## config.mk

```make
export PLATFORM = asap7
export DESIGN_NAME = store_write_buffer
export DESIGN_NICKNAME = d
export VERILOG_FILES = /design/src/rtl/store_write_buffer.sv
export SDC_FILE = /design/constraint.sdc
export NUM_CORES = 1
export LEC_CHECK = 0
export BUFFER_PORTS_ARGS = -buffer_cell BUFx2_ASAP7_75t_R
export CORE_ASPECT_RATIO = 2
export CORE_UTILIZATION = 25
export CORNER = TC
export DETAILED_ROUTE_END_ITERATION = 8
export PLACE_DENSITY = 0.55
export SYNTH_ARGS = -nofsm -noshare
export SYNTH_HDL_FRONTEND = slang
export SYNTH_HIERARCHICAL = 1
export SYNTH_MINIMUM_KEEP_SIZE = 0
export SYNTH_SLANG_ARGS = --single-unit
```

## constraint.sdc

```tcl
# times in ps, capacitances in fF
create_clock -name clock -period 785 [get_ports clock]
set_input_delay 117.75 -clock clock [delete_from_list [all_inputs] [get_ports clock]]
set_output_delay 117.75 -clock clock [all_outputs]
set_load 3 [all_outputs]
```

## src/rtl/store_write_buffer.sv

```systemverilog
// store_write_buffer: posted-write FIFO between the core store path and the
// data memory write port. Stores are accepted in one cycle, drained in order
// one word per cycle while the memory port is free, and loads forward from the
// youngest matching pending store.

// Per-entry forwarding comparator: one instance per buffer slot.
module swb_entry_match #(
   parameter int IDX_W = 6
) (
   input  logic             valid,
   input  logic [IDX_W-1:0] entry_idx,
   input  logic [IDX_W-1:0] ld_idx,
   output logic             hit
);
   // Match on the memory word index only, so aliasing mirrors the memory.
   assign hit = valid && (entry_idx == ld_idx);
endmodule

module store_write_buffer #(
   parameter int DEPTH = 4,
   parameter int IDX_W = 6
) (
   input  logic                     clock,
   input  logic                     reset,
   input  logic                     st_valid,
   input  logic [31:0]              st_addr,
   input  logic [31:0]              st_data,
   output logic                     st_ready,
   input  logic [31:0]              ld_addr,
   output logic                     ld_hit,
   output logic [31:0]              ld_data,
   input  logic                     mem_busy,
   output logic                     mem_we,
   output logic [31:0]              mem_addr,
   output logic [31:0]              mem_wdata,
   output logic                     empty,
   output logic [$clog2(DEPTH):0]   count
);
   localparam int PTR_W = $clog2(DEPTH);
   localparam int CNT_W = PTR_W + 1;

   logic [PTR_W-1:0]  head_q, tail_q;
   logic [CNT_W-1:0]  count_q;
   logic [DEPTH-1:0]  ent_valid_q;
   logic [31:0]       ent_addr_q [DEPTH];
   logic [31:0]       ent_data_q [DEPTH];
   logic [DEPTH-1:0]  hit_vec;
   logic              push, drain;
   logic              unused_ld;

   // Only the word-index bits of the load address take part in forwarding.
   assign unused_ld = ^{ld_addr[31:IDX_W+2], ld_addr[1:0]};

   assign empty    = (count_q == '0);
   assign count    = count_q;
   // Full blocks a push even when a drain frees a slot on the same edge.
   assign st_ready = (count_q != CNT_W'(DEPTH));
   assign push     = st_valid && st_ready;
   assign drain    = mem_we;

   // Write port: head entry, zeroed when idle or in reset so nothing stale leaks.
   assign mem_we    = !reset && !empty && !mem_busy;
   assign mem_addr  = (reset || empty) ? 32'd0 : ent_addr_q[head_q];
   assign mem_wdata = (reset || empty) ? 32'd0 : ent_data_q[head_q];

   // One comparator per slot against the load's word index.
   genvar g;
   generate
      for (g = 0; g < DEPTH; g++) begin : g_match
         swb_entry_match #(.IDX_W(IDX_W)) u_match (
            .valid     (ent_valid_q[g]),
            .entry_idx (ent_addr_q[g][IDX_W+1:2]),
            .ld_idx    (ld_addr[IDX_W+1:2]),
            .hit       (hit_vec[g])
         );
      end
   endgenerate

   // Scan from oldest to youngest; the last match seen is the youngest store.
   always_comb begin
      logic [PTR_W-1:0] idx;
      idx     = '0;
      ld_hit  = 1'b0;
      ld_data = 32'd0;
      for (int k = 0; k < DEPTH; k++) begin
         idx = head_q + PTR_W'(k);
         if (hit_vec[idx]) begin
            ld_hit  = 1'b1;
            ld_data = ent_data_q[idx];
         end
      end
   end

   // Pointers, occupancy and valid bits; reset discards all pending stores.
   always_ff @(posedge clock) begin
      if (reset) begin
         head_q      <= '0;
         tail_q      <= '0;
         count_q     <= '0;
         ent_valid_q <= '0;
      end else begin
         if (drain) begin
            ent_valid_q[head_q] <= 1'b0;
            head_q              <= head_q + 1'b1;
         end
         if (push) begin
            ent_valid_q[tail_q] <= 1'b1;
            tail_q              <= tail_q + 1'b1;
         end
         count_q <= count_q + CNT_W'(push) - CNT_W'(drain);
      end
   end

   // Entry payload; qualified by the valid bits, so it needs no reset.
   always_ff @(posedge clock) begin
      if (push) begin
         ent_addr_q[tail_q] <= st_addr;
         ent_data_q[tail_q] <= st_data;
      end
   end
endmodule

```

==> impl_metrics.tcl, run 1 <==
set metrics [dict create \
    status "finished clean" \
    n_antenna_cell 0 \
    drv_cap 0 \
    slew_viol_final 0 \
    tns_ps 0 \
    irDropWorstVdd_v 0.00298 \
    layout_common_cells "OA211x2, AO21x1, DFFHQNx1" \
    final_layout_size_suffix_gt1_share_pct 36.2 \
    hp-class "input port to flop" \
    worst_clock_skew_ps 8.75 \
    vias 18900 \
    num_rows 165 \
    die_y_um 46.7 \
    dpl.cell_count 2524 \
    fmax_mhz 1460 \
    cts_resized 0 \
    hold_buffers 0 \
    cp.arrival_ps 568 \
    fp.coreArea_sq_um 991 \
    netlist_area_sq_um 249 \
    slew_headroom_pct 4.38 \
    grt_pass1_vias 16600 \
    start_kind "flop" \
    stdcell_count 2555 \
    dpl.hpwl_um 3880 \
    avgSynthCellArea_sq_um 0.114 \
    cts_setup_buffers 0 \
    post_drt_wl_per_cell_um 2.54 \
    die_area_sq_um 1130 \
    cts_tree "done" \
    endpoint_kind "primary output" \
    root_buffer "BUFx16f" \
    finalHoldViolCount 0 \
    cts.sinks 269 \
    fin_crit_ps 686 \
    grt_use_total_pct 6.66 \
    port_buffers 176 \
    synth_cells 2182 \
    antenna_left 0 \
    start_util_pct 25.1 \
    grt_pass1_wl_um 9480 \
    fillers 4414 \
    gp_congestion 0.528 \
    p_leak_nw 245 \
    vias_per_cell 7.39 \
    clk_latency_ps 79 \
    worst_pin_slew_ps 306 \
    worstSetupPathType "flop to primary output" \
    clk_pin_slew_worst_paths_ps 20 \
    cts_buffers 17 \
    synth_nets 2283 \
    wirelength_um 6500 \
    drt_pass1_iterations 5 \
    power.density_nw_per_um2 9260 \
    die_w_um 24.3 \
    route.detailed.drc 0 \
    synth_cell_type_count 32 \
    setup_viol 0 \
    nNetsFinal 2315 \
    yosysWarnings 36 \
    grt_overflow 0 \
    grt_max_degree 137 \
    htreeDepth 1 \
    cp_max_fo 112 \
    io_pins 203 \
    required_ps 667 \
    yosysSeqAreaShare_pct 31.5 \
    syn_to_final_growth_pct 8.35 \
    first_iter_violations 465 \
    fin_crit_sh_pct 87.4 \
    synth-seq-cells 269 \
    max-clock-path-buffers 3 \
    layout_commonest_cell "OA211x2" \
    rsz0062_at_grt "no" \
]
## cell type report
class | count | area, sq um | area share (%)
Clock inverter | 5 | 0.962 | 0.356
Multi-Input combinational cell | 1500 | 146 | 54.2
Sequential cell | 269 | 78.5 | 29.1
Clock buffer | 25 | 8.60 | 3.19
Timing Repair Buffer | 204 | 16.3 | 6.02
Inverter | 222 | 9.80 | 3.63
Tap cell | 330 | 9.62 | 3.56
## cell families after synthesis
| logic type | count (synthesis) | synth area share, % |
|---|---|---|
| xor gates and xnor gates | 30 | 2.00 |
| AOI/OAI and AO/OA | 729 | 30.4 |
| DFF | 269 | 31.5 |
| adders and majority gates | 1 | 0.0819 |
| buffers and inverters | 413 | 9.84 |
| and+or+nand+nor | 740 | 26.2 |
## final timing paths
path	slack [ps]	startpoint	depth (start not counted)	to
worst max-delay path	99	head_q[0]	7	ld_data[12]
worst min-delay path	63	st_addr[11]	2	ent_addr_q[1][11]
worst max register to register	402	count[1]	6	ent_addr_q[2][15]
worst min register to register	65	ent_addr_q[2][26]	2	ent_addr_q[2][26]
## state kept, by name, indices dropped and copies added (netlist names), named ones only
register / flops
count: 3
ent_addr_q: 128
ent_data_q: 128
ent_valid_q: 4
head_q: 2
tail_q: 2
## routing by layer
metal  vias up  wire length [um]  global-route usage [%]
M7           -                 0                       0
M1        7427                 -                       -
M6           0                 0                       0
M2       10400              2690                    16.3
M3         976              2890                    12.5
M5           0               137                    1.17
M4          69               780                    2.60
## critical path, stage by stage (launching register included)
cell	delay, ps
DFFHQNx3	121
BUFx6f	68
NAND2x1	26
OA211x2	46
OA211x2	33
OR3x1	30
OA211x2	33
BUFx2	25
## per-stage QoR
stage | hold slack, ps | utilization [%] | setup WS (ps) | power (W) | instance area (sq um)
2_1_floorplan | 63.6 | - | 284 | 0.00195 | 249
4_1_cts | 56.0 | 27.2 | 133 | 0.00251 | 270
3_5_place_dp | 64.9 | 26.2 | 157 | 0.00211 | 260
5_1_grt | 58.1 | 27.2 | 116 | 0.00259 | 270
6_report | 63.2 | 27.2 | 99.1 | 0.00250 | 270
3_3_place_gp | 64.9 | 26.2 | 155 | 0.00210 | 260
## cells in the mapped netlist
cell type    n  area share [%]
AOI21x1      7            0.33
OA22x2       2            0.12
OA21x2      39             1.6
AND4x2       4            0.19
OAI21x1      1           0.047
XNOR2x1     12            0.84
AO21x1     325              11
AO211x2      2            0.19
INVx3        1           0.029
AO31x2       1           0.094
AOI22x1      1           0.058
AND2x2     142             5.0
INVx1      220             3.9
BUFx3       34             1.2
XNOR2x2     18             1.2
INVx2        1           0.023
OA31x2       1           0.088
BUFx6f       5            0.29
OR2x2        5            0.18
NAND2x1    254             8.9
AND4x1       4            0.16
DFFHQNx1   269              31
NOR2x2       1           0.058
BUFx2      152             4.4
OR3x1       35             1.2
OA211x2    347              16
OR4x1       31             1.3
AND3x1      41             1.4
AOI211x1     2            0.14
AO33x2       1           0.058
NOR2x1     223             7.8
FAx1         1           0.082
## where the power goes
group / total, W / internal (W) / switching (W)
registers: 0.000963 / 0.000777 / 0.000186
clock network: 0.000407 / 0.000248 / 0.000158
logic: 0.00113 / 0.000592 / 0.000539
total: 0.00250 / 0.00162 / 0.000883
Note: power is estimated with default switching activity, not from simulation.
==> inputs of run 2 (changes only) <==
--- a/config.mk
+++ b/config.mk
@@ -5,8 +5,9 @@
 export SDC_FILE = /design/constraint.sdc
 export NUM_CORES = 1
 export LEC_CHECK = 0
+export ABC_AREA = 1
 export BUFFER_PORTS_ARGS = -buffer_cell BUFx2_ASAP7_75t_R
-export CORE_ASPECT_RATIO = 2
+export CORE_ASPECT_RATIO = 1.75
 export CORE_UTILIZATION = 25
 export CORNER = TC
 export DETAILED_ROUTE_END_ITERATION = 8
==> constraint.sdc (replaced) <==
# times in ps, capacitances in fF
create_clock -name clock -period 793 [get_ports clock]
set_input_delay 118.95 -clock clock [delete_from_list [all_inputs] [get_ports clock]]
set_output_delay 118.95 -clock clock [all_outputs]
set_load 3 [all_outputs]
==> impl_metrics.tcl, run 2 <==
set metrics [dict create \
    status "finished clean" \
    place_ws_ps 168 \
    grt_pass1_wl_um 10100 \
    yosysWarnings 36 \
    wl_m2_um 2590 \
    cp_max_fo 32 \
    start_kind "flop" \
    cts_tree "done" \
    yosysSeqAreaShare_pct 29.8 \
    hold_buffers 0 \
    endpoint_kind "primary output" \
    cts.sinks 269 \
    r2r_end "ent_data_q[3][24]" \
    synth-seq-cells 269 \
    io_pins 203 \
    worstSetupPathType "flop to primary output" \
    finalHoldViolCount 0 \
    max-clock-path-buffers 3 \
    top_regs "ent_addr_q x128, ent_data_q x128, ent_valid_q x4" \
    fin_crit_sh_pct 83.9 \
    wl_m4_um 526 \
    yosysMostFrequentCell "NOR2x1" \
    required_ps 674 \
    final_layout_size_suffix_gt1_share_pct 12.6 \
    fmax_mhz 1500 \
    num_rows 158 \
    synth_cell_type_count 27 \
    synth_cells 2300 \
    setup_ws_ps 128 \
    cts_resized 0 \
    hp-class "input port to flop" \
    irDropWorstVdd_v 0.00215 \
    yosysTopAreaCellShare_pct 29.8 \
    synth_area_leaders "DFFHQNx1, NOR2x1, AO21x1, OAI21x1, NAND2x1" \
    wirelength_um 6980 \
    clk_latency_ps 79 \
    grt_use_total_pct 6.94 \
    wl_m3_um 3630 \
    r2r_cells 7 \
    worst_clock_skew_ps 6.97 \
    worst_pin_slew_ps 267 \
    synthArstFlopShare_pct 0 \
    setup.worst_path.start "head_q[0]" \
    grt_pass1_vias 17300 \
    clk_pin_slew_worst_paths_ps 21 \
    reg2reg_slack_ps 373 \
    slew_headroom_pct 16.5 \
    grt_max_degree 130 \
    rsz0062_at_grt "no" \
    nNetsFinal 2457 \
    fin_crit_ps 665 \
    layout_common_cells "NOR2x1, AO21x1, DFFHQNx1" \
    first_iter_violations 240 \
    start_util_pct 25.2 \
    n_antenna_cell 0 \
    synthTopCellsByCount "NOR2x1, AO21x1, DFFHQNx1" \
    post_drt_wl_per_cell_um 2.60 \
    final_cell_area_sq_um 284 \
    htreeDepth 1 \
    synth_area_leader_cell "DFFHQNx1" \
    slew_viol_final 0 \
    setup_viol 0 \
    grt_overflow 0 \
    port_buffers 176 \
    cts_setup_buffers 0 \
    vias 18300 \
    dpl.hpwl_um 4340 \
    root_buffer "BUFx16f" \
    route.detailed.drc 0 \
    drt_pass1_iterations 4 \
    die_area_sq_um 1190 \
    tns_ps 0 \
    antenna_left 0 \
    layout_commonest_cell "NOR2x1" \
    die_y_um 44.9 \
    ys.flop_type "DFFHQNx1" \
    worstSetupEndpoint "ld_data[5]" \
    fp.coreArea_sq_um 1040 \
    dpl-instance-area_sq_um 274 \
    syn_to_final_growth_pct 7.82 \
    p_leak_nw 232 \
    die_w_um 26.5 \
    vias_per_cell 6.84 \
    synth_nets 2401 \
    avgSynthCellArea_sq_um 0.114 \
    rr_startpoint "count[1]" \
    netlist_area_sq_um 263 \
    gp_congestion 0.530 \
    cts_buffers 17 \
    power.density_nw_per_um2 9720 \
    cp.arrival_ps 546 \
    drv_cap 0 \
]
## run 2: cell types whose count changed after synthesis, moves of 31 or more
cell and change:
NOR2x1 +441, INVx1 -44, AOI22x1 +63, AND3x1 -40, OA21x2 -33, OAI21x1 +230, OR4x1 -31, AND2x2 -106
AO21x1 +64, OR3x1 -35, OA211x2 -347, BUFx2 -42, AOI21x1 +32, NAND2x1 -51
## run 2: cell type report
| cell class | count | area (sq um) |
|---|---|---|
| Clock inverter | 4 | 0.642 |
| Inverter | 179 | 7.95 |
| Clock buffer | 23 | 8.70 |
| Tap cell | 316 | 9.21 |
| Sequential cell | 269 | 78.5 |
| Fill cell | 4875 | 760 |
| Multi-Input combinational cell | 1680 | 162 |
| Timing Repair Buffer | 209 | 16.7 |
## run 2: per-layer routing
metal	up-vias	share of wire, %	track usage [%]
M1	7444	-	-
M2	10100	37	14.2
M3	664	52	15.7
M4	112	7.5	1.85
M5	0	3.2	1.66
M6	0	0	0
M7	-	0	0
## run 2: power by group
| part | leakage, nW | switching [W] | internal (W) |
|---|---|---|---|
| sequential | 61.9 | 0.000224 | 0.000773 |
| clock | 14.7 | 0.000158 | 0.000250 |
| combinational | 155 | 0.000773 | 0.000580 |
## run 2: worst min-delay path by stage
stage	cells past startpoint	start	end	slack [ps]
after floorplan	2	ent_valid_q[3]	ent_valid_q[3]	64
after global placement	2	ent_valid_q[3]	ent_valid_q[3]	67
after detailed placement	2	ent_valid_q[3]	ent_valid_q[3]	67
after CTS	2	st_addr[25]	ent_addr_q[1][25]	53
after global routing	2	st_addr[25]	ent_addr_q[1][25]	58
final	2	st_data[19]	ent_data_q[2][19]	62
## run 2: critical path, cell delays in order, from the launching register on
cell and delay, ps:
DFFHQNx3 79, INVx2 86, NOR2x1 42, OAI21x1 26, NAND2x2 14, INVx2 91, NOR2x1 44, NOR2x1 18
OAI21x1 14, BUFx2 27
## run 2: stage by stage
stage	util (%)	instances	hold slack (ps)	total power, W
after floorplan	-	2300	64.4	0.00218
after global placement	26.3	2653	67.1	0.00237
after detailed placement	26.3	2653	66.6	0.00238
after CTS	27.2	2680	52.9	0.00278
after global routing	27.2	2680	58.0	0.00287
final	27.2	2680	62.2	0.00276
## run 2: kinds of logic (layout without fill, tap and decap cells)
group	after synthesis	after routing	synth area share [%]
AO/OA/AOI/OAI	729	729	28.7
buffers and inverters	351	415	8.61
adder cells (fa/ha/maj)	1	1	0.0776
flip-flops	269	269	29.8
XOR/XNOR	29	29	1.90
AND/OR/NAND/NOR	921	921	30.9
==> inputs of run 3 (changes only) <==
==> constraint.sdc (replaced) <==
# times in ps, capacitances in fF
create_clock -name clock -period 620 [get_ports clock]
set_input_delay 93 -clock clock [delete_from_list [all_inputs] [get_ports clock]]
set_output_delay 93 -clock clock [all_outputs]
set_load 3 [all_outputs]
==> impl_metrics.tcl, run 3 (synthesis results as in run 2) <==
set metrics [dict create \
    gp_congestion 0.533 \
    max_stage_delay_ps 87 \
    hold_depth 2 \
    port_buffers 176 \
    fillers 4803 \
    worstSetupPathType "flop to primary output" \
    min_to "ent_addr_q[0][16]" \
    finalHoldViolCount 0 \
    power.density_nw_per_um2 12400 \
    p_leak_nw 232 \
    setup_viol 0 \
    cp.arrival_ps 494 \
    fp.coreArea_sq_um 1040 \
    seq_area_sq_um 78.5 \
    irDropWorstVdd_v 0.00313 \
    min-delay-start "st_addr[16]" \
    hold_buffers 0 \
    n_antenna_cell 0 \
    io_pins 203 \
    post_drt_wl_per_cell_um 2.58 \
    r2r_cells 7 \
    drt_pass1_iterations 4 \
    route.detailed.drc 0 \
    tns_ps 0 \
    grt_overflow 0 \
    cts_buffers 17 \
    r2r_end "ent_addr_q[3][22]" \
    grt_pass1_vias 17100 \
    max-clock-path-buffers 3 \
    vias 18400 \
    num_rows 158 \
    cts_tree "done" \
    fin_crit_ps 587 \
    vias_per_cell 6.86 \
    start_util_pct 25.2 \
    die_y_um 44.9 \
    cp_cell_sequence "INVx1, XOR2x1, NOR2x1, NAND2x1, NOR2x2, INVx1, AO21x1, NAND2x1, OAI21x1, BUFx3, OAI21x1, OAI21x1, BUFx2" \
    nNetsFinal 2464 \
    layout_common_cells "NOR2x1, AO21x1, DFFHQNx1" \
    final_layout_size_suffix_gt1_share_pct 13.0 \
    grt_use_total_pct 6.91 \
    slew_viol_final 0 \
    cts_resized 0 \
    first_iter_violations 198 \
    hp-class "input port to flop" \
    rr_startpoint "count[1]" \
    crit_top_cell "OAI21x1" \
    final_cell_area_sq_um 284 \
    reg2reg_slack_ps 246 \
    critPathSlowestCell "BUFx3" \
    cts.sinks 269 \
    die_w_um 26.5 \
    htreeDepth 1 \
    top_regs "ent_addr_q x128, ent_data_q x128, ent_valid_q x4" \
    grt_max_degree 129 \
    worst_pin_slew_ps 255 \
    clk_pin_slew_worst_paths_ps 18 \
    start_kind "flop" \
    drv_cap 0 \
    cts_setup_buffers 0 \
    die_area_sq_um 1190 \
    multi_input_area_sq_um 162 \
    syn_to_final_growth_pct 7.92 \
    fin_crit_sh_pct 94.6 \
    grt_pass1_wl_um 10000 \
    fmax_mhz 1700 \
    antenna_left 0 \
    cp_max_fo 32 \
    rsz0062_at_grt "no" \
    dpl-instance-area_sq_um 275 \
    root_buffer "BUFx16f" \
    worst_clock_skew_ps 7.06 \
    slew_headroom_pct 20.4 \
    clk_latency_ps 78 \
    hold_slack_ps 37.3 \
    dpl.hpwl_um 4280 \
    endpoint_kind "primary output" \
    required_ps 527 \
    layout_commonest_cell "NOR2x1" \
    wirelength_um 6950 \
    status "finished clean" \
]
-- run 3: final cells by class --
class / count / share of cell area, %
Clock inverter: 9 / 0.380
Clock buffer: 21 / 2.74
Inverter: 179 / 2.80
Sequential cell: 269 / 27.7
Multi-Input combinational cell: 1680 / 57.1
Tap cell: 316 / 3.25
Timing Repair Buffer: 216 / 6.12
-- run 3: report_power, final --
part           switching (W)  leakage (nW)  internal (W)
clock               0.000206          13.7      0.000291
combinational       0.000996           157      0.000745
sequential          0.000281          61.9      0.000989
total                0.00148           232       0.00202
-- run 3: worst max-delay path by stage --
stage                      from           to  slack (ps)  cells past startpoint
6_report       ent_addr_q[1][4]  ld_data[26]          33                     13
5_1_grt        ent_addr_q[2][4]  ld_data[21]          11                     12
4_1_cts        ent_addr_q[1][4]  ld_data[26]          19                     13
3_5_place_dp         ld_addr[4]  ld_data[26]          65                     13
3_3_place_gp         ld_addr[4]  ld_data[19]          68                     13
2_1_floorplan        ld_addr[4]  ld_data[23]         187                     13
-- run 3: per-stage QoR --
stage,util (%),setup WS (ps),total power (W),instances
6_report,27.2,33.3,0.00351,2690
5_1_grt,27.2,11.0,0.00366,2690
4_1_cts,27.2,19.5,0.00354,2690
3_5_place_dp,26.4,65.5,0.00304,2660
3_3_place_gp,26.4,68.4,0.00304,2660
2_1_floorplan,-,187,0.00278,2300
-- run 3: critical path, delay by kind of cell, from the launching register on --
| family | cells | cell delay, ps |
|---|---|---|
| XOR/XNOR | 1 | 25 |
| AO/OA/AOI/OAI | 4 | 98 |
| buffers and inverters | 4 | 152 |
| flip-flops | 1 | 60 |
| AND/OR/NAND/NOR | 4 | 64 |
-- run 3: layer usage --
layer / wire length, um / part of all wire (%) / track usage [%] / vias to the layer above
M1: - / - / - / 7458
M2: 2570 / 37 / 14.3 / 10200
M3: 3630 / 52 / 15.5 / 705
M4: 529 / 7.6 / 1.68 / 105
M5: 227 / 3.3 / 1.73 / 0
M6: 0 / 0 / 0 / 0
M7: 0 / 0 / 0 / -
